The PDK used here is IHP SG13G2 with a modified .lib file: the timing, capacitance and power values were changed, while the .lef, .gds and wire RC files are unchanged. All results below are for the modified .lib, and differ from what the original PDK gives.

--- src/rtl/semaforo_controlador_if.sv ---
// semaforo_controlador_if: control/status bundle of the vehicle-light sequencer
//   ENB        enable; 0 freezes the sequencer
//   Solicitud  pedestrian request (level or single-cycle pulse)
//   SemaforoA  approach A colour (0 red, 1 yellow, 2 green)
//   SemaforoB  approach B colour, same encoding
//   Cambio     one-cycle pulse after every phase transition
// master: the sequencer itself; slave: whoever drives ENB/Solicitud and consumes the colours.
interface semaforo_controlador_if;
    logic       ENB;
    logic       Solicitud;
    logic [1:0] SemaforoA;
    logic [1:0] SemaforoB;
    logic       Cambio;
    modport master (input ENB, Solicitud, output SemaforoA, SemaforoB, Cambio);
    modport slave (output ENB, Solicitud, input SemaforoA, SemaforoB, Cambio);
endinterface

--- src/rtl/semaforo_controlador.sv ---
// semaforo_controlador: fixed-time six-phase two-approach vehicle-light sequencer
//   clk  rising-edge system clock
//   RST  asynchronous active-low reset
//   bus  semaforo_controlador_if.master: ENB, Solicitud in; SemaforoA, SemaforoB, Cambio out
// Green phases end early once a pedestrian request is pending and the minimum green has elapsed.
module semaforo_controlador #(
    parameter int unsigned T_VERDE     = 10,
    parameter int unsigned T_VERDE_MIN = 4,
    parameter int unsigned T_AMARILLO  = 3,
    parameter int unsigned T_ROJO      = 2,
    parameter int unsigned ANCHO       = 8
) (
    input logic                    clk,
    input logic                    RST,
    semaforo_controlador_if.master bus
);
    typedef enum logic [2:0] {
        ROJO_AB    = 3'd0,
        A_VERDE    = 3'd1,
        A_AMARILLO = 3'd2,
        ROJO_BA    = 3'd3,
        B_VERDE    = 3'd4,
        B_AMARILLO = 3'd5
    } fase_t;

    localparam logic [ANCHO-1:0] VERDE_FIN    = ANCHO'(T_VERDE - 1);
    localparam logic [ANCHO-1:0] VERDE_MIN    = ANCHO'(T_VERDE_MIN - 1);
    localparam logic [ANCHO-1:0] AMARILLO_FIN = ANCHO'(T_AMARILLO - 1);
    localparam logic [ANCHO-1:0] ROJO_FIN     = ANCHO'(T_ROJO - 1);
    localparam logic [ANCHO-1:0] UNO          = ANCHO'(1);

    fase_t            fase_q, fase_d, sig;
    logic [ANCHO-1:0] cnt_q, cnt_d;
    logic             req_q, req_d;
    logic [1:0]       sem_a_q, sem_a_d, sem_b_q, sem_b_d;
    logic             cambio_q, cambio_d;
    logic             pend, verde_fin, fin, ilegal, avanza;

    always_ff @(posedge clk or negedge RST) begin
        if (!RST) begin
            fase_q   <= ROJO_AB;
            cnt_q    <= '0;
            req_q    <= 1'b0;
            sem_a_q  <= 2'd0;
            sem_b_q  <= 2'd0;
            cambio_q <= 1'b0;
        end else begin
            fase_q   <= fase_d;
            cnt_q    <= cnt_d;
            req_q    <= req_d;
            sem_a_q  <= sem_a_d;
            sem_b_q  <= sem_b_d;
            cambio_q <= cambio_d;
        end
    end

    always_comb begin
        pend      = req_q | bus.Solicitud;
        verde_fin = (cnt_q == VERDE_FIN) | (pend & (cnt_q >= VERDE_MIN));
        ilegal    = 1'b0;
        case (fase_q)
            ROJO_AB:    begin fin = cnt_q == ROJO_FIN;     sig = A_VERDE;    end
            A_VERDE:    begin fin = verde_fin;             sig = A_AMARILLO; end
            A_AMARILLO: begin fin = cnt_q == AMARILLO_FIN; sig = ROJO_BA;    end
            ROJO_BA:    begin fin = cnt_q == ROJO_FIN;     sig = B_VERDE;    end
            B_VERDE:    begin fin = verde_fin;             sig = B_AMARILLO; end
            B_AMARILLO: begin fin = cnt_q == AMARILLO_FIN; sig = ROJO_AB;    end
            default:    begin fin = 1'b1; sig = ROJO_AB; ilegal = 1'b1;    end
        endcase
        // Unused encodings recover even while frozen.
        avanza = ilegal | (bus.ENB & fin);
        fase_d = avanza ? sig : fase_q;
        cnt_d  = avanza ? '0 : (bus.ENB ? cnt_q + UNO : cnt_q);
        // A request arriving on the edge that enters all-red survives the clear.
        req_d  = bus.Solicitud | (req_q & ~(avanza & (sig == ROJO_AB || sig == ROJO_BA)));
    end

    // Colours are decoded from the next phase so the registered outputs track fase_q exactly.
    always_comb begin
        sem_a_d  = 2'd0;
        sem_b_d  = 2'd0;
        case (fase_d)
            A_VERDE:    sem_a_d = 2'd2;
            A_AMARILLO: sem_a_d = 2'd1;
            B_VERDE:    sem_b_d = 2'd2;
            B_AMARILLO: sem_b_d = 2'd1;
            default:    sem_a_d = 2'd0;
        endcase
        cambio_d = bus.ENB & avanza;
    end

    assign bus.SemaforoA = sem_a_q;
    assign bus.SemaforoB = sem_b_q;
    assign bus.Cambio    = cambio_q;
endmodule

--- src/flat_wrapper.sv ---
// flat-port wrapper written by rule: the top's interface ports become plain ports
module semaforo_controlador_flat 
#(
    parameter int unsigned T_VERDE     = 10,
    parameter int unsigned T_VERDE_MIN = 4,
    parameter int unsigned T_AMARILLO  = 3,
    parameter int unsigned T_ROJO      = 2,
    parameter int unsigned ANCHO       = 8
)
  (clk, RST, bus_ENB, bus_Solicitud, bus_SemaforoA, bus_SemaforoB, bus_Cambio);
  semaforo_controlador_if bus_i ();
  input logic clk;
  input logic RST;
  input wire logic [$bits(bus_i.ENB)-1:0] bus_ENB;
  input wire logic [$bits(bus_i.Solicitud)-1:0] bus_Solicitud;
  output wire logic [$bits(bus_i.SemaforoA)-1:0] bus_SemaforoA;
  output wire logic [$bits(bus_i.SemaforoB)-1:0] bus_SemaforoB;
  output wire logic [$bits(bus_i.Cambio)-1:0] bus_Cambio;
  assign bus_i.ENB = bus_ENB;
  assign bus_i.Solicitud = bus_Solicitud;
  assign bus_SemaforoA = bus_i.SemaforoA;
  assign bus_SemaforoB = bus_i.SemaforoB;
  assign bus_Cambio = bus_i.Cambio;
  semaforo_controlador #(.T_VERDE(T_VERDE), .T_VERDE_MIN(T_VERDE_MIN), .T_AMARILLO(T_AMARILLO), .T_ROJO(T_ROJO), .ANCHO(ANCHO)) u_core (.clk(clk), .RST(RST), .bus(bus_i));
endmodule
--- config.mk ---
export PLATFORM = ihp-sg13g2
export DESIGN_NAME = semaforo_controlador_flat
export DESIGN_NICKNAME = d
export VERILOG_FILES = /design/src/rtl/semaforo_controlador_if.sv /design/src/rtl/semaforo_controlador.sv /design/src/flat_wrapper.sv
export SDC_FILE = /design/constraint.sdc
export NUM_CORES = 1
export LEC_CHECK = 0
export BUFFER_PORTS_ARGS = -buffer_cell sg13g2_buf_1
export CAP_MARGIN = 20
export CELL_PAD_IN_SITES_DETAIL_PLACEMENT = 1
export CELL_PAD_IN_SITES_GLOBAL_PLACEMENT = 2
export CORE_MARGIN = 35
export CORE_UTILIZATION = 35
export DETAILED_ROUTE_END_ITERATION = 10
export LIB_FILES = /design/modified/sg13g2_stdcell_typ_1p20V_25C.lib
export PLACE_DENSITY_LB_ADDON = 0.08
export SKIP_LAST_GASP = 1
export SYNTH_ARGS = -nofsm -noshare
export SYNTH_HDL_FRONTEND = slang
export SYNTH_SLANG_ARGS = --single-unit
--- constraint.sdc ---
create_clock -name clk -period 2.7 [get_ports clk]
set_input_delay 0.54 -clock clk [delete_from_list [all_inputs] [get_ports clk]]
set_output_delay 0.54 -clock clk [all_outputs]
set_load 0.01 [all_outputs]
--- ihp-sg13g2_excerpts/config.mk ---
# From ihp-sg13g2/config.mk (excerpt)
# A value set with ?= is a default, which the design's own settings replace.
export DONT_USE_CELLS += \
sg13g2_lgcp_1 \
sg13g2_sighold \
sg13g2_slgcp_1 \
sg13g2_dfrbp_2
export IO_PLACER_V ?= Metal2
export IO_PLACER_H ?= Metal3
export CORE_MARGIN ?= 17.5
export PLACE_DENSITY ?= 0.65
export MIN_ROUTING_LAYER    ?= Metal2
export MAX_ROUTING_LAYER    ?= Metal5
--- ihp-sg13g2_excerpts/tech.lef ---
# From ihp-sg13g2/lef/sg13g2_tech.lef (excerpt)
LAYER Metal1
  TYPE ROUTING ;
  DIRECTION HORIZONTAL ;
  PITCH 0.42 ;
  WIDTH 0.16 ;
END Metal1
LAYER Metal2
  TYPE ROUTING ;
  DIRECTION VERTICAL ;
  PITCH 0.48 ;
  WIDTH 0.20 ;
END Metal2
LAYER Metal3
  TYPE ROUTING ;
  DIRECTION HORIZONTAL ;
  PITCH 0.42 ;
  WIDTH 0.20 ;
END Metal3
LAYER Metal4
  TYPE ROUTING ;
  DIRECTION VERTICAL ;
  PITCH 0.48 ;
  WIDTH 0.20 ;
END Metal4
LAYER Metal5
  TYPE ROUTING ;
  DIRECTION HORIZONTAL ;
  PITCH 0.42 ;
  WIDTH 0.20 ;
END Metal5
# From ihp-sg13g2/lef/sg13g2_stdcell.lef (excerpt)
SITE CoreSite
  CLASS CORE ;
  SIZE 0.48 BY 3.78 ;
END CoreSite
--- ihp-sg13g2_excerpts/setRC.tcl ---
# From ihp-sg13g2/setRC.tcl (excerpt)
# kohm/um and pF/um, for estimates until the routed wires are extracted.
set_layer_rc -layer Metal2 -resistance 2.53519E-03 -capacitance 1.69121E-04
set_layer_rc -layer Metal3 -resistance 1.54329E-03 -capacitance 1.82832E-04
set_layer_rc -layer Metal4 -resistance 6.31424E-04 -capacitance 1.66454E-04
set_layer_rc -layer Metal5 -resistance 6.84051E-04 -capacitance 8.57431E-05
set_wire_rc -signal -resistance 2.07259E-03 -capacitance 1.73072E-04
set_wire_rc -clock -resistance 2.48603E-03 -capacitance 1.44812E-04
--- ihp-sg13g2_excerpts/modified/cells.lib ---
/* Modified .lib (not the original IHP SG13G2 values) */
/* Excerpt of the modified library that the flow read. It holds, for a selection of cell families,
   the type with the most instances after synthesis of the first run. Some cells of the worst setup
   path after synthesis of the first run are included. Some of that path's arcs have their delay
   table, with only the index points near the path's slews and loads. Of an arc's conditions, only
   those that set its delay on the path are kept. Further tables are examples, with their first few
   index points only. Other cells, attributes and tables are omitted. */
/* /design/modified/sg13g2_stdcell_typ_1p20V_25C.lib (modified) */
library (sg13g2_stdcell_typ_1p20V_25C) {
  delay_model : table_lookup;
  capacitive_load_unit (1,pf);
  leakage_power_unit : "1pW";
  time_unit : "1ns";
  voltage_unit : "1V";
  nom_voltage : 1.2;
  power_lut_template (POWER_7x7ds1) {
    variable_1 : input_transition_time;
    variable_2 : total_output_net_capacitance;
  }
  lu_table_template (TIMING_DELAY_7x7ds1) {
    variable_1 : input_net_transition;
    variable_2 : total_output_net_capacitance;
  }
  power_lut_template (passive_POWER_7x1ds1) {
    variable_1 : input_transition_time;
  }
  cell (sg13g2_a21oi_1) {
    area : 9.072;
    cell_leakage_power : 61.8176;
    pin (Y) {
      direction : "output";
      function : "!((A1*A2)+B1)";
      internal_power () {
        related_pin : "B1";
        rise_power (POWER_7x7ds1) {
          index_1 ("0.0186, 0.0966, 0.174");
          index_2 ("0.001, 0.0234, 0.039");
          values ( \
            "0.0014772, 0.00177194, 0.00174475", \
            "0.00143805, 0.00160801, 0.00163964", \
            "0.00153949, 0.00155758, 0.00159678" \
          );
        }
      }
    }
    pin (A1) {
      direction : "input";
      capacitance : 0.00310434;
    }
    pin (A2) {
      direction : "input";
      capacitance : 0.00314097;
    }
    pin (B1) {
      direction : "input";
      capacitance : 0.00296464;
    }
  }
  cell (sg13g2_a21oi_2) {
    area : 14.5152;
    pin (Y) {
      direction : "output";
      function : "!((A1*A2)+B1)";
      timing () {
        related_pin : "B1";
        timing_sense : negative_unate;
        timing_type : combinational;
        when : "(A1 * !A2)";
        cell_fall (TIMING_DELAY_7x7ds1) {
          index_1 ("0.0186, 0.0966, 0.174");
          index_2 ("0.001, 0.0468");
          values ( \
            "0.0222451, 0.0820399", \
            "0.0438033, 0.133187", \
            "0.0552712, 0.171364" \
          );
        }
      }
    }
    pin (A1) {
      direction : "input";
      capacitance : 0.00598743;
    }
    pin (A2) {
      direction : "input";
      capacitance : 0.00626269;
    }
    pin (B1) {
      direction : "input";
      capacitance : 0.00580931;
    }
  }
  cell (sg13g2_and2_1) {
    area : 9.072;
    cell_leakage_power : 122.473;
    pin (X) {
      direction : "output";
      function : "(A*B)";
      timing () {
        related_pin : "A";
        timing_sense : positive_unate;
        timing_type : combinational;
        cell_rise (TIMING_DELAY_7x7ds1) {
          index_1 ("0.0186, 0.0966, 0.174");
          index_2 ("0.001, 0.0234, 0.039");
          values ( \
            "0.0914905, 0.186413, 0.246723", \
            "0.135912, 0.232178, 0.292383", \
            "0.165063, 0.262469, 0.322986" \
          );
        }
      }
    }
    pin (A) {
      direction : "input";
      capacitance : 0.00236458;
    }
    pin (B) {
      direction : "input";
      capacitance : 0.00235859;
    }
  }
  cell (sg13g2_buf_8) {
    area : 23.5872;
    cell_leakage_power : 415.614;
    pin (X) {
      direction : "output";
      function : "A";
      timing () {
        related_pin : "A";
        timing_sense : positive_unate;
        timing_type : combinational;
        cell_rise (TIMING_DELAY_7x7ds1) {
          index_1 ("0.0186, 0.0966");
          index_2 ("0.001, 0.1872");
          values ( \
            "0.0614574, 0.141582", \
            "0.103046, 0.184465" \
          );
        }
      }
    }
    pin (A) {
      direction : "input";
      capacitance : 0.0071096;
    }
  }
  cell (sg13g2_dfrbpq_1) {
    area : 48.9888;
    cell_leakage_power : 306.31;
    pin (Q) {
      direction : "output";
      function : "IQ";
      timing () {
        related_pin : "CLK";
        timing_sense : non_unate;
        timing_type : rising_edge;
        cell_rise (TIMING_DELAY_7x7ds1) {
          index_1 ("0.0186, 0.0966, 0.174");
          index_2 ("0.001, 0.0234, 0.039");
          values ( \
            "0.143807, 0.203832, 0.243682", \
            "0.178372, 0.238926, 0.278883", \
            "0.201988, 0.26243, 0.302377" \
          );
        }
      }
    }
    pin (CLK) {
      direction : "input";
      capacitance : 0.00290816;
      internal_power () {
        rise_power (passive_POWER_7x1ds1) {
          index_1 ("0.0186, 0.0966, 0.174");
          values ( \
            "0.00972118, 0.00938124, 0.00940447" \
          );
        }
      }
    }
    pin (D) {
      direction : "input";
      capacitance : 0.0014906;
    }
    pin (RESET_B) {
      direction : "input";
      capacitance : 0.00534099;
    }
    ff (IQ,IQN) {
      clear : "RESET_B'";
      clocked_on : "CLK";
      next_state : "D";
    }
  }
  cell (sg13g2_inv_1) {
    area : 5.4432;
    cell_leakage_power : 59.853;
    pin (Y) {
      direction : "output";
      function : "!(A)";
      timing () {
        related_pin : "A";
        timing_sense : negative_unate;
        timing_type : combinational;
        cell_rise (TIMING_DELAY_7x7ds1) {
          index_1 ("0.0186, 0.0966");
          index_2 ("0.001, 0.0234, 0.039");
          values ( \
            "0.0230325, 0.0950845, 0.143513", \
            "0.0446134, 0.142664, 0.193023" \
          );
        }
      }
    }
    pin (A) {
      direction : "input";
      capacitance : 0.00312552;
    }
  }
  cell (sg13g2_mux2_1) {
    area : 18.144;
    cell_leakage_power : 231.559;
    pin (X) {
      direction : "output";
      function : "(!S*A0)+(S*A1)";
      timing () {
        related_pin : "A0";
        timing_sense : positive_unate;
        timing_type : combinational;
        cell_rise (TIMING_DELAY_7x7ds1) {
          index_1 ("0.0186, 0.0966, 0.174");
          index_2 ("0.001, 0.0234, 0.039");
          values ( \
            "0.0777625, 0.147273, 0.190965", \
            "0.112718, 0.182556, 0.226343", \
            "0.136505, 0.207222, 0.25115" \
          );
        }
      }
    }
    pin (A0) {
      direction : "input";
      capacitance : 0.00311422;
    }
    pin (A1) {
      direction : "input";
      capacitance : 0.00323076;
    }
    pin (S) {
      direction : "input";
      capacitance : 0.00565635;
    }
  }
  cell (sg13g2_nand3_1) {
    area : 9.072;
    cell_leakage_power : 48.8235;
    pin (Y) {
      direction : "output";
      function : "!(A*B*C)";
      timing () {
        related_pin : "A";
        timing_sense : negative_unate;
        timing_type : combinational;
        cell_rise (TIMING_DELAY_7x7ds1) {
          index_1 ("0.0186, 0.0966");
          index_2 ("0.001, 0.0234");
          values ( \
            "0.0238253, 0.0831301", \
            "0.0458436, 0.123102" \
          );
        }
      }
    }
    pin (A) {
      direction : "input";
      capacitance : 0.00210223;
    }
    pin (B) {
      direction : "input";
      capacitance : 0.00219693;
    }
    pin (C) {
      direction : "input";
      capacitance : 0.00217479;
    }
  }
  cell (sg13g2_nor2_1) {
    area : 7.2576;
    pin (Y) {
      direction : "output";
      function : "!(A+B)";
      timing () {
        related_pin : "B";
        timing_sense : negative_unate;
        timing_type : combinational;
        cell_rise (TIMING_DELAY_7x7ds1) {
          index_1 ("0.0186, 0.0966");
          index_2 ("0.001, 0.0234");
          values ( \
            "0.0563555, 0.266936", \
            "0.0927261, 0.323069" \
          );
        }
      }
    }
    pin (A) {
      direction : "input";
      capacitance : 0.0031319;
    }
    pin (B) {
      direction : "input";
      capacitance : 0.00300663;
    }
  }
  cell (sg13g2_nor2_2) {
    area : 10.8864;
    pin (Y) {
      direction : "output";
      function : "!(A+B)";
      timing () {
        related_pin : "A";
        timing_sense : negative_unate;
        timing_type : combinational;
        cell_fall (TIMING_DELAY_7x7ds1) {
          index_1 ("0.3294, 0.6408");
          index_2 ("0.001, 0.0234, 0.039");
          values ( \
            "0.13061, 0.255255, 0.31281", \
            "0.17134, 0.347431, 0.428753" \
          );
        }
      }
    }
    pin (A) {
      direction : "input";
      capacitance : 0.00597742;
    }
    pin (B) {
      direction : "input";
      capacitance : 0.00577245;
    }
  }
  cell (sg13g2_nor3_1) {
    area : 9.072;
    cell_leakage_power : 76.0673;
    pin (Y) {
      direction : "output";
      function : "!(A+B+C)";
      timing () {
        related_pin : "B";
        timing_sense : negative_unate;
        timing_type : combinational;
        cell_rise (TIMING_DELAY_7x7ds1) {
          index_1 ("0.174, 0.3294");
          index_2 ("0.001, 0.0234");
          values ( \
            "0.178753, 0.516961", \
            "0.212171, 0.596609" \
          );
        }
      }
      internal_power () {
        related_pin : "C";
        rise_power (POWER_7x7ds1) {
          index_1 ("0.0186, 0.0966, 0.174");
          index_2 ("0.001, 0.0234, 0.039");
          values ( \
            "0.00280423, 0.0031127, 0.00310662", \
            "0.00267679, 0.00291017, 0.00292441", \
            "0.00278797, 0.00285753, 0.00287231" \
          );
        }
      }
    }
    pin (A) {
      direction : "input";
      capacitance : 0.00310131;
    }
    pin (B) {
      direction : "input";
      capacitance : 0.00311293;
    }
    pin (C) {
      direction : "input";
      capacitance : 0.00298572;
    }
  }
  cell (sg13g2_o21ai_1) {
    area : 9.072;
    cell_leakage_power : 78.5168;
    pin (Y) {
      direction : "output";
      function : "!((A1+A2)*B1)";
      timing () {
        related_pin : "A1";
        timing_sense : negative_unate;
        timing_type : combinational;
        cell_rise (TIMING_DELAY_7x7ds1) {
          index_1 ("0.0186, 0.0966");
          index_2 ("0.001, 0.0234, 0.039");
          values ( \
            "0.0581521, 0.194555, 0.287956", \
            "0.082953, 0.222748, 0.316395" \
          );
        }
      }
    }
    pin (A1) {
      direction : "input";
      capacitance : 0.0030344;
    }
    pin (A2) {
      direction : "input";
      capacitance : 0.00300654;
    }
    pin (B1) {
      direction : "input";
      capacitance : 0.00288867;
    }
  }
  cell (sg13g2_or3_1) {
    area : 12.7008;
    pin (X) {
      direction : "output";
      function : "(A+B+C)";
      timing () {
        related_pin : "B";
        timing_sense : positive_unate;
        timing_type : combinational;
        cell_rise (TIMING_DELAY_7x7ds1) {
          index_1 ("0.0186, 0.0966, 0.174");
          index_2 ("0.001, 0.0234");
          values ( \
            "0.0811417, 0.168535", \
            "0.132107, 0.220317", \
            "0.165749, 0.255636" \
          );
        }
      }
    }
    pin (A) {
      direction : "input";
      capacitance : 0.00280177;
    }
    pin (B) {
      direction : "input";
      capacitance : 0.00272984;
    }
    pin (C) {
      direction : "input";
      capacitance : 0.00259533;
    }
  }
  cell (sg13g2_or4_2) {
    area : 16.3296;
    cell_leakage_power : 115.658;
    pin (X) {
      direction : "output";
      function : "(A+B+C+D)";
    }
    pin (A) {
      direction : "input";
      capacitance : 0.00277335;
    }
    pin (B) {
      direction : "input";
      capacitance : 0.00269474;
    }
    pin (C) {
      direction : "input";
      capacitance : 0.00266058;
    }
    pin (D) {
      direction : "input";
      capacitance : 0.0025683;
    }
  }
  cell (sg13g2_xnor2_1) {
    area : 14.5152;
    cell_leakage_power : 196.715;
    pin (Y) {
      direction : "output";
      function : "!(A^B)";
      timing () {
        related_pin : "A";
        timing_sense : non_unate;
        timing_type : combinational;
        cell_rise (TIMING_DELAY_7x7ds1) {
          index_1 ("0.0186, 0.0966");
          index_2 ("0.001, 0.0234");
          values ( \
            "0.0848579, 0.290807", \
            "0.127823, 0.340989" \
          );
        }
      }
    }
    pin (A) {
      direction : "input";
      capacitance : 0.00539692;
    }
    pin (B) {
      direction : "input";
      capacitance : 0.00488478;
    }
  }
}
The following results are with the modified .lib, not the original.
# ---- After elaboration in Yosys (flattened, before gate mapping)
# Cells that the tools add are included.
dict set report totals {
  register_bits 17
  input_bits 4
  out_inout_bits 5
  word_cells 47
}
dict set report op_classes {
  n_addsub 1
  n_lt_le_gt_ge 1
  n_eq_ne 13
  muxes 8
  bitwise 10
  reduce_logical 8
}
# operator count
set ops {}
lappend ops {{8-bit 2-to-1 mux} 2}
lappend ops {{3-bit one-hot mux with 5 select lines} 1}
lappend ops {{3-bit by 2-bit == test with 1-bit output (second input constant)} 4}
lappend ops {{3-bit == test (second input constant)} 4}
lappend ops {{8-bit by 1-bit adder with 8-bit output (second input constant)} 1}
lappend ops {{8-bit by 1-bit == test with 1-bit output (second input constant)} 1}
lappend ops {{8-bit by 2-bit == test with 1-bit output (second input constant)} 1}
lappend ops {{8-bit by 4-bit == test with 1-bit output (second input constant)} 1}
lappend ops {{8-bit by 2-bit >= comparator with 1-bit output (second input constant)} 1}
lappend ops {{2-bit one-hot mux with 2 select lines} 2}
lappend ops {{3-bit by 1-bit == test with 1-bit output (second input constant)} 2}
lappend ops {{3-bit logical NOT} 2}
lappend ops {{2-bit OR reduction} 3}
lappend ops {{6-bit OR reduction} 1}
lappend ops {{1-bit bitwise AND} 5}
lappend ops {{1-bit bitwise OR} 4}
lappend ops {{3-bit 2-to-1 mux} 1}
lappend ops {{1-bit one-hot mux with 3 select lines} 1}
lappend ops {{2-bit nonzero test} 1}
lappend ops {{1-bit logical OR} 1}
lappend ops {{1-bit 2-to-1 mux} 1}
lappend ops {{1-bit NOT} 1}

# ---- Longest topological paths before layout
# Gate-level depths: netlist of the first run.
dict set report logic_depth {
  depth_word 10
  depth_mapped 7
  depth_no_buf 6
}

# ---- Worst setup path before layout of the first run
# No wires, ideal clock.
dict set report synth_timing {
  path_type {input port to flip-flop}
  start {in bus_Solicitud}
  end {reg u_core.cnt_q[1]}
  setup_time_ps 139
  t_arrival_ps 1669
  required_time_ps 2561
  setup_slack_ps 893
  stages 6
  path_buffers 0
  path_cell_list {nor2_1 or3_1 a21oi_2 nor4_2 nor2_2 nor3_1}
}
dict set report synth_between {
  elab_chain_len 7
  word_cells_on_any_way 8
  cone_classes {mux (2); bitwise (5); reduce/logical (1)}
}
# element line_no
set synth_rtl {}
lappend synth_rtl {{from (decl)} flat_wrapper.sv:15} ;# input wire logic [$bits(bus_i.Solicitud)-1:0] bus_Solicitud;
lappend synth_rtl {{1-bit bitwise OR (*)} semaforo_controlador.sv:58} ;# pend = req_q | bus.Solicitud;
lappend synth_rtl {{1-bit bitwise AND (*)} semaforo_controlador.sv:59} ;# verde_fin = (cnt_q == VERDE_FIN) | (pend & (cnt_q >= VERDE_MIN));
lappend synth_rtl {{1-bit bitwise OR (*)} semaforo_controlador.sv:59}
lappend synth_rtl {{1-bit one-hot mux with 3 select lines (*)} semaforo_controlador.sv:61} ;# case (fase_q)
lappend synth_rtl {{1-bit bitwise AND (*)} semaforo_controlador.sv:71} ;# avanza = ilegal | (bus.ENB & fin);
lappend synth_rtl {{1-bit bitwise OR (*)} semaforo_controlador.sv:71}
lappend synth_rtl {{8-bit 2-to-1 mux / 2-bit nonzero test (equally long branches)} n/a}
lappend synth_rtl {{to (signal assigned)} semaforo_controlador.sv:49} ;# cnt_q <= cnt_d;
lappend synth_rtl {{to (decl)} semaforo_controlador.sv:33} ;# logic [ANCHO-1:0] cnt_q, cnt_d;
# Mark *: on every way between the ends. The rest lies on a longest branch, timed or not.
# A chain may end at the register's enable or synchronous reset.

# ---- Worst setup path in the final report of the first run
dict set report layout_timing {
  start {reg u_core.cnt_q[5]}
  end {reg u_core.cnt_q[4]}
}
dict set report layout_between {
  elab_chain_len 7
  word_cells_on_any_way 11
  cone_classes {order compare (1); eq/ne (3); mux (2); bitwise (4); reduce/logical (1)}
}
# element line_no
set layout_rtl {}
lappend layout_rtl {{8-bit by 2-bit >= comparator with 1-bit output} semaforo_controlador.sv:59}
lappend layout_rtl {{1-bit bitwise AND} semaforo_controlador.sv:59}
lappend layout_rtl {{1-bit bitwise OR} semaforo_controlador.sv:59}
lappend layout_rtl {{1-bit one-hot mux with 3 select lines (*)} semaforo_controlador.sv:61}
lappend layout_rtl {{1-bit bitwise AND (*)} semaforo_controlador.sv:71}
lappend layout_rtl {{1-bit bitwise OR (*)} semaforo_controlador.sv:71}
lappend layout_rtl {{8-bit 2-to-1 mux / 2-bit nonzero test (equally long branches)} n/a}
# Marks and branches as above.

# ---- Use of the excerpt's cells after synthesis of the first run
# lib_cell count area_um2
set synth_cells_by_type {}
lappend synth_cells_by_type {dfrbpq_1 17 832.8}
lappend synth_cells_by_type {nor3_1 9 81.6}
lappend synth_cells_by_type {a21oi_1 8 72.6}
lappend synth_cells_by_type {o21ai_1 8 72.6}
lappend synth_cells_by_type {nor2_1 8 58.1}
lappend synth_cells_by_type {nand3_1 7 63.5}
lappend synth_cells_by_type {xnor2_1 5 72.6}
lappend synth_cells_by_type {and2_1 5 45.4}
lappend synth_cells_by_type {inv_1 4 21.8}
lappend synth_cells_by_type {buf_8 2 47.2}
lappend synth_cells_by_type {mux2_1 1 18.1}
lappend synth_cells_by_type {or4_2 1 16.3}
lappend synth_cells_by_type {a21oi_2 1 14.5}
lappend synth_cells_by_type {or3_1 1 12.7}
lappend synth_cells_by_type {nor2_2 1 10.9}
lappend synth_cells_by_type {{other types (13)} 29 317.5}
lappend synth_cells_by_type {total 107 1758.1}

# ---- Worst setup path after synthesis of the first run, arc by arc
# No wires, ideal clock.
dict set report synth_path_start {
  path_type {input port to flip-flop}
  input_arrival_ns 0.5400
}
# lib_cell arc edges input_transition_ns output_load_pF arc_delay_ns
set synth_arcs {}
lappend synth_arcs {nor2_1 {B -> Y} {fall -> rise} 0.0000 0.0059 0.0925}
lappend synth_arcs {or3_1 {B -> X} {rise -> rise} 0.1068 0.0060 0.1561}
lappend synth_arcs {a21oi_2 {B1 -> Y} {rise -> fall} 0.0506 0.0088 0.0433}
lappend synth_arcs {nor4_2 {A -> Y} {fall -> rise} 0.0701 0.0184 0.3698}
lappend synth_arcs {nor2_2 {A -> Y} {rise -> fall} 0.3453 0.0278 0.2767}
lappend synth_arcs {nor3_1 {B -> Y} {fall -> rise} 0.1942 0.0015 0.1905}
dict set report synth_path_end {
  t_arrival_ns 1.6688
  required_time_ns 2.5614
  setup_slack_ns 0.8925
}

The following results are with the modified .lib, not the original.
==> results by group, run 1 <==
Run status
  – Outcome: completed

Route
  – Router iterations before antenna repair: 4
  – Drt initial violations: 28
  – Total DRC errors in the routed layout: 0
  – Total length of routed wires: about 3300 µm
  – Metal3 WL: about 1700 µm
  – Via-to-Cell Ratio: around 6.3
  – Routed length on Metal2: ~1600 µm
  – Number of vias in the routed layout: 788
  – Metal4 WL post-DR: ~2 µm
  – Routed length per instance: ~26 µm
  – ANT nets after route: 0

Timing
  – Post-route setup TNS: 0 ps
  – Remaining max-slew budget at the tightest pin: 0.833
  – Hold Worst Slack: 324 ps
  – Post-layout min period: just over 2000 ps
  – Part of the cycle the worst path needs: 0.770
  – Endpoints failing hold: 0
  – Peak Freq: just under 0.5 GHz
  – Pins Over Slew Limit: 0
  – Worst setup slack after layout: 621 ps
  – Slew at the pin closest to its max-slew limit: approximately 420 ps
  – Pins over their fanout limit: 0
  – RSZ-0062 raised after global routing: no
  – Setup-violating endpoint count in the final report: 0
  – Max Clock Skew: 9.32 ps

Clocking
  – Clock Latency Late Sink: between 200 and 250 ps
  – Total setup buffers inserted after CTS: 0
  – Max clock buf depth: 2
  – Count of hold buffers inserted by post-cts repair: 0
  – CTS-repair resized insts: 0
  – CTS Root Cell: sg13g2_buf_4
  – Clock transition at path regs: around 50 ps
  – Total number of clock tree sinks: 17
  – CTS H-Tree Depth: 2
  – CTS tree: built
  – Num CTS Buffers: 5

Finish
  – Register area: 833 µm²
  – Final #Nets: about 130
  – Synth-to-Final Area Change: 7.53%
  – Final core area utilization: 0.394
  – Share of cells above drive strength 1: 0.0873
  – Final instance count without filler cells: roughly 130
  – Number of filler cells placed in the layout: between 300 and 400
  – Area of the multi-input gates: 831 µm²
  – Number of diodes added for antenna fixing: 0
  – Finished Cell Area: ~1900 µm²

Logic synthesis
  – Mean instance size in the synthesized netlist: between 15 and 20 µm²
  – Cells after synthesis: about 110
  – Fraction of synthesized cell area taken by the top area cell type: 0.474
  – Number of synthesis warnings: 1
  – Ranking of synthesized cells by instance count: sg13g2_dfrbpq_1, sg13g2_nor3_1, sg13g2_a21oi_1, sg13g2_nor2_1, sg13g2_o21ai_1
  – Most frequently used cell type in the post-synthesis netlist: sg13g2_dfrbpq_1
  – Number of nets produced by synthesis: 111
  – Synth unique cells: 28
  – Leading cell types by total area after synthesis: sg13g2_dfrbpq_1, sg13g2_nor3_1, sg13g2_a21oi_1
  – Top FF cell, synth: sg13g2_dfrbpq_1
  – Netlist area before placement: ~1800 µm²
  – Sequential fraction of the synthesis area: 0.474
  – Total of flip-flops plus latches after synthesis: 17
  – Cell type with the highest aggregate area in the netlist: sg13g2_dfrbpq_1

Floorplan
  – Std-Cell Core Area: 4800 µm²
  – Die Span X: 141 µm
  – Number of core rows: 18
  – Initial core utilization: 0.366
  – Area of the die: 19800 µm²
  – Height of the die: approximately 140 µm
  – # IOs: 9
  – TAP cells: 0

Global routing
  – Overflow left after global routing: 0
  – Wire length of the first global-routing pass: about 5300 µm
  – Pin count of the biggest net entering global routing: 9
  – Global routing usage summed across all routing layers: 0.0238
  – Via count of the first global-routing pass: approximately 840
  – Antenna violations before repair: 0

Setup path
  – Critical setup path kind: register to register
  – CP bufs+invs: 1
  – Critical Path Slowest Stage Cell: sg13g2_nor4_2
  – Data arrival at the endpoint of the critical path: 2140 ps
  – Capturing element type of the critical path: register
  – CP startpoint kind: register
  – Top fanout value on the critical path: 8
  – Maximum single-stage delay on the critical path: 440 ps
  – Required time reported for the critical path endpoint: about 2800 ps
  – Cells along the critical path: nor4_2, nor2b_2, a21oi_2, nor4_2, nor2_2, buf_1, nor3_1
  – Most used cell, CP: sg13g2_nor4_2
  – Cell family with the largest share of critical-path delay: simple AND/OR/NAND/NOR gates

Power
  – Power density over the cells: about 430 nW/µm²
  – Total Power: 0.819 mW
  – Worst supply voltage drop on vdd: between 1500 and 2000 µV
  – Leakage Power: around 150 nW

Flow run
  – Max-cap violations: 0

Place
  – Placer's final routability congestion estimate: between 0.4 and 0.5
  – Worst slack at placement: roughly 550 ps
  – Placement Cell Area: around 1800 µm²
  – Number of placed instances, taps included: 118
  – Final HPWL from detailed placement: between 2000 and 3000 µm
  – Number of input and output port buffers inserted: 8

Worst hold path
  – Hold WC Path Type: register to register
[tightest hold or removal path, stage by stage, from the launching register on]
cell and delay (ps):
sg13g2_dfrbpq_1 170, sg13g2_a21oi_1 80, sg13g2_a221oi_1 40
[cell type report]
cell class / count / area share
clock buffers: 5 / 0.0384
flip-flops and latches: 17 / 0.441
multi-input cells: 81 / 0.440
repair buffers: 16 / 0.0614
inverters: 4 / 0.0115
clock inverters: 3 / 0.00864
[metal layers]
metal | global-route usage | part of all wire
Metal2 | 0.0523 | 0.49
Metal3 | 0.0438 | 0.51
Metal4 | 0 | 0.00061
Metal5 | 0 | 0
[flip-flops by register name (all words and copies together), names as in the netlist]
| name | flops |
|---|---|
| u_core.fase_q | 3 |
| u_core.bus.Cambio | 1 |
| u_core.req_q | 1 |
| u_core.bus.SemaforoA | 2 |
| u_core.cnt_q | 8 |
| u_core.bus.SemaforoB | 2 |
[cells by family (layout without fill, tap and decap cells)]
| logic type | count (synthesis) | after routing | share of synthesized area |
|---|---|---|---|
| flops | 17 | 17 | 0.474 |
| simple gates | 53 | 53 | 0.291 |
| mux | 1 | 1 | 0.0103 |
| compound gates | 19 | 19 | 0.105 |
| buf+inv | 9 | 28 | 0.0537 |
| xor+xnor | 8 | 8 | 0.0660 |
[worst paths after layout]
check,slack [ps],endpoint,start,cells after the start
min,320,u_core.req_q$_DFF_PN0_,u_core.req_q$_DFF_PN0_,2
max in group asynchronous,1830,u_core.cnt_q[2]$_DFFE_PN0P_,RST,2
max reg2reg,620,u_core.cnt_q[4]$_DFFE_PN0P_,u_core.cnt_q[5]$_DFFE_PN0P_,7
max,620,u_core.cnt_q[4]$_DFFE_PN0P_,u_core.cnt_q[5]$_DFFE_PN0P_,7
min reg2reg,320,u_core.req_q$_DFF_PN0_,u_core.req_q$_DFF_PN0_,2
min in group asynchronous,530,u_core.fase_q[1]$_DFF_PN0_,RST,1
[cell usage in the layout (no fill, tap or decap), types with 2 or more instances in the layout]
cell type        synthesis  routed
sg13g2_and2_1            5       5
sg13g2_nor4_2            2       2
sg13g2_nand4_1           3       3
sg13g2_buf_1             1      16
sg13g2_dfrbpq_1         17      17
sg13g2_nor3_1            9       9
sg13g2_xor2_1            3       3
sg13g2_xnor2_1           5       5
sg13g2_a21oi_1           8       8
sg13g2_nor2_1            8       8
sg13g2_nand2_1           5       5
sg13g2_inv_1             4       7
sg13g2_o21ai_1           8       8
sg13g2_nand3b_1          2       2
sg13g2_nor2b_1           6       6
sg13g2_buf_4             0       5
sg13g2_nand3_1           7       7
[power breakdown]
part / switching, mW / internal [mW]
sequential: 0.0434 / 0.387
clock: 0.0651 / 0.0499
combinational: 0.178 / 0.0962
total: 0.286 / 0.533
No activity file was read; power rests on OpenSTA's default activity.
==> inputs of run 2 (changes only) <==
--- a/config.mk
+++ b/config.mk
@@ -5,6 +5,7 @@
 export SDC_FILE = /design/constraint.sdc
 export NUM_CORES = 1
 export LEC_CHECK = 0
+export ABC_AREA = 1
 export BUFFER_PORTS_ARGS = -buffer_cell sg13g2_buf_1
 export CAP_MARGIN = 20
 export CELL_PAD_IN_SITES_DETAIL_PLACEMENT = 1
==> constraint.sdc (replaced) <==
create_clock -name clk -period 2.1 [get_ports clk]
set_input_delay 0.42 -clock clk [delete_from_list [all_inputs] [get_ports clk]]
set_output_delay 0.42 -clock clk [all_outputs]
set_load 0.01 [all_outputs]
The following results are with the modified .lib, not the original.
==> results by group, run 2 <==
Floorplan
  – Number of core rows: 18 (unchanged)
  – # IOs: 9 (unchanged)
  – TAP cells: 0 (unchanged)
  – Std-Cell Core Area: 4900 µm² (+2.0%)
  – Die Span X: 142 µm (+0.87%)
  – Height of the die: 142 µm (+0.87%)
  – Initial core utilization: 0.371 (+0.00527)
  – Area of the die: 20200 µm² (+1.8%)

Finish
  – Share of cells above drive strength 1: 0.179 (+0.0922)
  – Synth-to-Final Area Change: 7.08%
  – Final core area utilization: 0.398 (+0.00398)
  – Number of filler cells placed in the layout: 379 (+6.5%)
  – Number of diodes added for antenna fixing: 0 (unchanged)
  – Largest register by flop count: u_core.cnt_q
  – Number of flip-flops in the largest register: 8 (unchanged)
  – Leading cell type in the layout, fill and taps excluded: sg13g2_nand2_1
  – Area of the multi-input gates: 689 µm² (-17%)
  – Biggest regs: u_core.cnt_q: 8 flops, u_core.fase_q: 3 flops
  – Final #Nets: 159 (+23%)
  – Commonest cells after routing, fill and taps aside: sg13g2_nand2_1, sg13g2_inv_1, sg13g2_nand3_1, sg13g2_dfrbpq_1, sg13g2_nand2_2
  – Register area: 833 µm² (unchanged)

Global routing
  – Pin count of the biggest net entering global routing: 9 (unchanged)
  – Via count of the first global-routing pass: 877 (+4.9%)
  – Global routing usage summed across all routing layers: 0.0227 (-0.00116)
  – Global routing usage on Metal4: 0 (unchanged)
  – Antenna violations before repair: 0 (unchanged)
  – Most Crowded Layer GR: Metal2
  – Overflow left after global routing: 0 (unchanged)
  – Metal3 capacity usage during global routing: 0.0381 (-0.00571)
  – Metal2 global-route usage: 0.0543 (+0.00204)
  – Wire length of the first global-routing pass: 5080 µm (-4.5%)

Logic synthesis
  – Mean instance size in the synthesized netlist: 13.2 µm² (-20%)
  – Fraction of synthesized cell area taken by the top area cell type: 0.458 (-0.0161)
  – Sequential fraction of the synthesis area: 0.458 (-0.0161)
  – Cells after synthesis: 138 (+29%)
  – Leading cell types by total area after synthesis: sg13g2_dfrbpq_1, sg13g2_nand2_1, sg13g2_nand3_1
  – Total of flip-flops plus latches after synthesis: 17 (unchanged)
  – Top FF cell, synth: sg13g2_dfrbpq_1
  – Netlist area before placement: 1820 µm² (+3.5%)
  – Number of synthesis warnings: 1 (unchanged)
  – Cell type with the highest aggregate area in the netlist: sg13g2_dfrbpq_1
  – Most frequently used cell type in the post-synthesis netlist: sg13g2_nand2_1
  – Synth unique cells: 13 (-54%)
  – Number of nets produced by synthesis: 142 (+28%)
  – Ranking of synthesized cells by instance count: sg13g2_nand2_1, sg13g2_inv_1, sg13g2_nand3_1, sg13g2_dfrbpq_1, sg13g2_nand2_2

Timing
  – Endpoints failing hold: 0 (unchanged)
  – Post-layout min period: 1190 ps (-893 ps)
  – Max Clock Skew: 4.48 ps (-4.84 ps)
  – Setup-violating endpoint count in the final report: 0 (unchanged)
  – Peak Freq: 0.843 GHz (+75%)
  – Pins over their fanout limit: 0 (unchanged)
  – Slew at the pin closest to its max-slew limit: 286 ps (-133 ps)
  – Post-route setup TNS: 0 ps (unchanged)
  – RSZ-0062 raised after global routing: no
  – Pins Over Slew Limit: 0 (unchanged)
  – Part of the cycle the worst path needs: 0.565 (-0.205)
  – Remaining max-slew budget at the tightest pin: 0.886 (+0.0529)

Setup path
  – CP startpoint kind: register
  – CP bufs+invs: 2 (+1)
  – Capturing element type of the critical path: register
  – Critical setup path kind: register to register
  – Reg-to-reg critical path endpoint: u_core.cnt_q[7]$_DFFE_PN0P_
  – Most used cell, CP: sg13g2_nand2_1
  – Required time reported for the critical path endpoint: 2200 ps (-560 ps)
  – Beginning of the worst register-to-register path: u_core.fase_q[1]$_DFF_PN0_
  – R2R Setup Slk: 910 ps (+290 ps)
  – Data arrival at the endpoint of the critical path: 1290 ps (-850 ps)
  – Cells along the critical path: nand2_1, nand2b_1, buf_1, nand3_1, xnor2_1, nand2_1, inv_1
  – Number of cells traversed by the worst register-to-register path: 7 (unchanged)
  – Critical Path Slowest Stage Cell: sg13g2_dfrbpq_1
  – Cell family with the largest share of critical-path delay: simple AND/OR/NAND/NOR gates
  – Top fanout value on the critical path: 7 (-1)
  – Maximum single-stage delay on the critical path: 260 ps (-180 ps)

Flow run
  – Max-cap violations: 0 (unchanged)

Power
  – Switching power as a share of total power: 0.357 (+0.00829)
  – Share of total power in sequential cells: 0.532 (+0.007)
  – Power density over the cells: 539 nW/µm² (+24%)
  – Power dissipated by switching net loads: 0.375 mW (+31%)
  – Clock share of power: 0.137 (-0.004)
  – Comb power frac: 0.330 (-0.004)
  – Leakage Power: 154 nW (-0.11%)
  – Worst supply voltage drop on vdd: 7780 µV (+340%)
  – Int Power: 0.674 mW (+26%)

Place
  – Number of input and output port buffers inserted: 8 (unchanged)
  – Final HPWL from detailed placement: 2520 µm (-3.5%)
  – Placer's final routability congestion estimate: 0.475 (+2.6%)

Route
  – Metal3 WL: 1370 µm (-18%)
  – ANT nets after route: 0 (unchanged)
  – Router iterations before antenna repair: 3 (-1)
  – Routed length on Metal2: 1730 µm (+7.3%)
  – Total length of routed wires: 3090 µm (-5.5%)
  – Total DRC errors in the routed layout: 0 (unchanged)
  – Drt initial violations: 18 (-36%)
  – Number of vias in the routed layout: 773 (-1.9%)
  – Metal4 WL post-DR: 0 µm (-100%)
  – Routed length per instance: 19.8 µm (-24%)
  – Via-to-Cell Ratio: 4.96 (-21%)

Clocking
  – CTS H-Tree Depth: 2 (unchanged)
  – Clock transition at path regs: 50 ps (about the same)
  – Num CTS Buffers: 5 (unchanged)
  – CTS-repair resized insts: 0 (unchanged)
  – CTS Root Cell: sg13g2_buf_4
  – Count of hold buffers inserted by post-cts repair: 0 (unchanged)
  – Total setup buffers inserted after CTS: 0 (unchanged)
  – Clock Latency Late Sink: 200 ps (about the same)
  – CTS tree: built
  – Total number of clock tree sinks: 17 (unchanged)
  – Max clock buf depth: 2 (unchanged)

Worst hold path
  – Worst Hold End: u_core.req_q$_DFF_PN0_
  – Hold WC Path Type: register to register
  – Hold_sp: u_core.req_q$_DFF_PN0_
  – Number of instances on the worst hold path: 3 (+1)

Run status
  – Outcome: completed
==> run 2: changes by cell type after synthesis, sizes merged, moves of 4 or more <==
| cell | delta |
|---|---|
| nand2 | +42 |
| inv | +36 |
| nand3 | +12 |
| a21oi | -9 |
| nor2 | -9 |
| nor3 | -9 |
| nor2b | -7 |
| and2 | -5 |
| nand2b | +5 |
| o21ai | -4 |
| xnor2 | -4 |
==> run 2: final cells by class <==
class,count,area share
sequential,17,0.427
multi-input combinational,79,0.354
inverter,40,0.128
timing repair buffer,12,0.0447
clock buffer,5,0.0372
clock inverter,3,0.00838
==> run 2: tightest hold or removal path, stage by stage (launching register included) <==
cell             delay, ps
sg13g2_dfrbpq_1        160
sg13g2_nand2b_1         80
sg13g2_o21ai_1          40
sg13g2_inv_1            30
==> run 2: power groups by stage <==
| stage | clock network (mW) | registers, mW | logic [mW] |
|---|---|---|---|
| after floorplan | 0 | 0.559 | 0.266 |
| after global placement | 0 | 0.562 | 0.351 |
| after detailed placement | 0 | 0.564 | 0.356 |
| after CTS | 0.150 | 0.559 | 0.359 |
| after global routing | 0.160 | 0.564 | 0.418 |
| final | 0.144 | 0.559 | 0.347 |
==> run 2: routing by layer <==
metal   vias up  share of wire
Metal3        0           0.44
Metal2      321           0.56
Metal4        0              0
Metal1      452              -
Metal5        -              0
==> run 2: worst max-delay path by stage <==
| stage | from | to | slack, ps | cells past startpoint |
|---|---|---|---|---|
| floorplan | bus_Solicitud | u_core.bus.SemaforoA[1]$_DFF_PN0_ | 980 | 13 |
| global placement | bus_ENB | u_core.cnt_q[7]$_DFFE_PN0P_ | 810 | 7 |
| detailed placement | bus_ENB | u_core.cnt_q[7]$_DFFE_PN0P_ | 780 | 7 |
| CTS | u_core.fase_q[1]$_DFF_PN0_ | u_core.cnt_q[7]$_DFFE_PN0P_ | 910 | 7 |
| global route | u_core.fase_q[1]$_DFF_PN0_ | u_core.cnt_q[4]$_DFFE_PN0P_ | 810 | 12 |
| finish | u_core.fase_q[1]$_DFF_PN0_ | u_core.cnt_q[7]$_DFFE_PN0P_ | 910 | 7 |
==> run 2: metrics by stage <==
stage	total power, mW	worst slack, ps	instances	hold slack, ps	instance area [µm²]
finish	1.05	914	156	338	1950
floorplan	0.826	977	138	298	1820
global route	1.14	808	156	366	1950
CTS	1.07	906	156	337	1950
global placement	0.913	814	148	320	1860
detailed placement	0.920	783	148	322	1860
==> run 2: kinds of logic after synthesis <==
kind of cell	share of synthesized area
AOI/OAI and AO/OA	0.0269
DFF	0.458
xor gates and xnor gates	0.00798
buffers and inverters	0.164
and+or+nand+nor	0.344
==> inputs of run 3 (changes only) <==
--- a/config.mk
+++ b/config.mk
@@ -11,7 +11,7 @@
 export CELL_PAD_IN_SITES_DETAIL_PLACEMENT = 1
 export CELL_PAD_IN_SITES_GLOBAL_PLACEMENT = 2
 export CORE_MARGIN = 35
-export CORE_UTILIZATION = 35
+export CORE_UTILIZATION = 33
 export DETAILED_ROUTE_END_ITERATION = 10
 export LIB_FILES = /design/modified/sg13g2_stdcell_typ_1p20V_25C.lib
 export PLACE_DENSITY_LB_ADDON = 0.08
==> constraint.sdc (replaced) <==
create_clock -name clk -period 1 [get_ports clk]
set_input_delay 0.2 -clock clk [delete_from_list [all_inputs] [get_ports clk]]
set_output_delay 0.2 -clock clk [all_outputs]
set_load 0.01 [all_outputs]
The following results are with the modified .lib, not the original.
==> results by group, run 3 (synthesized netlist as in run 2, its figures left out) <==
Timing
  – Pins Over Slew Limit: 0 (unchanged)
  – Max Clock Skew: 3.92 ps (-0.553 ps)
  – Remaining max-slew budget at the tightest pin: 0.921 (+0.0357)
  – Hold Worst Slack: 242 ps (-96.1 ps)
  – Endpoints failing hold: 0 (unchanged)
  – Setup-violating endpoint count in the final report: 15 (+15)
  – Part of the cycle the worst path needs: 1.08 (+0.519)
  – RSZ-0062 raised after global routing: yes
  – Peak Freq: 0.923 GHz (+9.4%)
  – Pins over their fanout limit: 0 (unchanged)
  – Worst setup slack after layout: -84.0 ps (-998 ps)
  – Post-layout min period: 1080 ps (-102 ps)
  – Slew at the pin closest to its max-slew limit: 197 ps (-89.4 ps)

Worst hold path
  – Hold_sp: bus_ENB
  – Hold WC Path Type: primary input to register

Setup path
  – Maximum single-stage delay on the critical path: 190 ps (-70 ps)
  – Most used cell, CP: sg13g2_nand2_2
  – Cells along the critical path: buf_8, nand2b_1, inv_1, nand3_1, nand2b_1, nand2_1, nand2_1, nand2_2, nand2_2, nand2_2, nand2_2, buf_1, nand2_2, inv_2
  – Worst setup startpoint: u_core.cnt_q[0]$_DFFE_PN0P_
  – R2R Setup Slk: -80 ps (-1000 ps)
  – CP startpoint kind: register
  – Data arrival at the endpoint of the critical path: 1190 ps (-100 ps)
  – Required time reported for the critical path endpoint: 1110 ps (-1090 ps)
  – Beginning of the worst register-to-register path: u_core.cnt_q[0]$_DFFE_PN0P_
  – Critical Path Slowest Stage Cell: sg13g2_dfrbpq_2
  – Capturing element type of the critical path: register
  – Top fanout value on the critical path: 5 (-2)
  – Critical setup path kind: register to register

Global routing
  – Pin count of the biggest net entering global routing: 9 (unchanged)
  – Wire length of the first global-routing pass: 6370 µm (+25%)
  – Global routing usage summed across all routing layers: 0.0268 (+0.00411)
  – Overflow left after global routing: 0 (unchanged)
  – Antenna violations before repair: 0 (unchanged)
  – Via count of the first global-routing pass: 1070 (+22%)

Clocking
  – Clock transition at path regs: 50 ps (about the same)
  – CTS H-Tree Depth: 2 (unchanged)
  – CTS Root Cell: sg13g2_buf_4
  – Num CTS Buffers: 5 (unchanged)
  – Count of hold buffers inserted by post-cts repair: 0 (unchanged)
  – Clock Latency Late Sink: 200 ps (about the same)
  – Max clock buf depth: 2 (unchanged)
  – CTS tree: built
  – Total number of clock tree sinks: 17 (unchanged)

Floorplan
  – TAP cells: 0 (unchanged)
  – Number of core rows: 18 (unchanged)
  – Die Span X: 144 µm (+1.5%)
  – Std-Cell Core Area: 5030 µm² (+2.7%)
  – Height of the die: 144 µm (+1.5%)
  – Initial core utilization: 0.362 (-0.00965)
  – # IOs: 9 (unchanged)
  – Area of the die: 20800 µm² (+3.1%)

Run status
  – Outcome: finished, violations left
  – Violations in the final reports: negative setup slack

Finish
  – Synth-to-Final Area Change: 31.7%
  – Final #Nets: 212 (+33%)
  – Number of diodes added for antenna fixing: 0 (unchanged)
  – Number of flip-flops in the largest register: 8 (unchanged)
  – Leading cell type in the layout, fill and taps excluded: sg13g2_buf_1
  – Biggest regs: u_core.cnt_q: 8 flops, u_core.fase_q: 3 flops
  – Share of cells above drive strength 1: 0.230 (+0.0502)
  – Final core area utilization: 0.477 (+0.0788)
  – Finished Cell Area: 2400 µm² (+23%)
  – Commonest cells after routing, fill and taps aside: sg13g2_buf_1, sg13g2_nand2_1, sg13g2_inv_1, sg13g2_nand3_1, sg13g2_nand2_2
  – Largest register by flop count: u_core.cnt_q

Route
  – Via-to-Cell Ratio: 4.81 (-2.9%)
  – ANT nets after route: 0 (unchanged)
  – Drt initial violations: 34 (+16)
  – Total DRC errors in the routed layout: 0 (unchanged)
  – Number of vias in the routed layout: 1006 (+30%)
  – Total length of routed wires: 3920 µm (+27%)
  – Router iterations before antenna repair: 4 (+1)
  – Routed length per instance: 18.7 µm (-5.5%)

Power
  – Leakage Power: 128 nW (-17%)
  – Total Power: 2.57 mW (+140%)
  – Power density over the cells: 1070 nW/µm² (+99%)
  – Worst supply voltage drop on vdd: 7260 µV (-6.7%)

Flow run
  – Max-cap violations: 0 (unchanged)

Place
  – Placement Cell Area: 2110 µm² (+14%)
  – Final HPWL from detailed placement: 2810 µm (+12%)
  – Placer's final routability congestion estimate: 0.477 (+0.40%)
  – Number of input and output port buffers inserted: 8 (unchanged)
[run 3: cell count changes in the layout (fill, tap and decap cells not counted)]
cell | previous run | this run
sg13g2_buf_1 | 12 | 59
sg13g2_dfrbpq_1 | 17 | 12
sg13g2_dfrbpq_2 | 0 | 5
sg13g2_inv_1 | 33 | 28
sg13g2_inv_2 | 6 | 11
sg13g2_buf_2 | 0 | 4
sg13g2_nand2_1 | 34 | 30
sg13g2_nand2_2 | 13 | 17
sg13g2_buf_4 | 5 | 6
sg13g2_buf_8 | 0 | 1
[run 3: timing repair]
item                                    in CTS  in global routing
setup buffers                               17                  3
endpoints found under the setup margin      15                 16
gates resized for setup                     15                  3
hold endpoints to repair                     0                  0
pin swaps                                    8                  6
[run 3: worst max-delay path, delay by kind of cell (launching register included)]
kind	cells	cell delay, ps
simple gates	10	570
buf+inv	4	240
flops	1	190
[run 3: final timing paths]
check	cells after the start	end
worst max-delay path	14	u_core.bus.SemaforoB[0]$_DFF_PN0_
worst min-delay path	4	u_core.bus.Cambio$_DFF_PN0_
worst max register to register	14	u_core.bus.SemaforoB[0]$_DFF_PN0_
worst min register to register	3	u_core.req_q$_DFF_PN0_
max in group asynchronous	2	u_core.cnt_q[2]$_DFFE_PN0P_
min in group asynchronous	1	u_core.bus.SemaforoA[1]$_DFF_PN0_
[run 3: where the power goes]
group          internal [mW]  switching, mW
sequential              1.09         0.0886
combinational          0.396          0.691
clock                  0.135          0.168
[run 3: layout make-up]
class / count / area (µm²)
fillers: 403 / 2630
flip-flops and latches: 17 / 842
multi-input cells: 79 / 704
repair buffers: 65 / 503
inverters: 40 / 259
clock buffers: 5 / 72.6
clock inverters: 3 / 16.3
[run 3: stage by stage]
step	setup TNS, ps	instances	setup slack (ps)
CTS	-543	207	-52.0
detailed placement	-1150	182	-103
floorplan	0	138	22.7
global placement	-765	182	-110
finish	-789	209	-84.0
global route	-2330	209	-177
[run 3: per-layer routing]
layer   routed length, µm  vias up  part of all wire  GRT usage
Metal2               2160      438              0.55     0.0659
Metal5                  0        -                 0          0
Metal1                  -      559                 -          -
Metal4                 55        0             0.014          0
Metal3               1700        9              0.43     0.0436
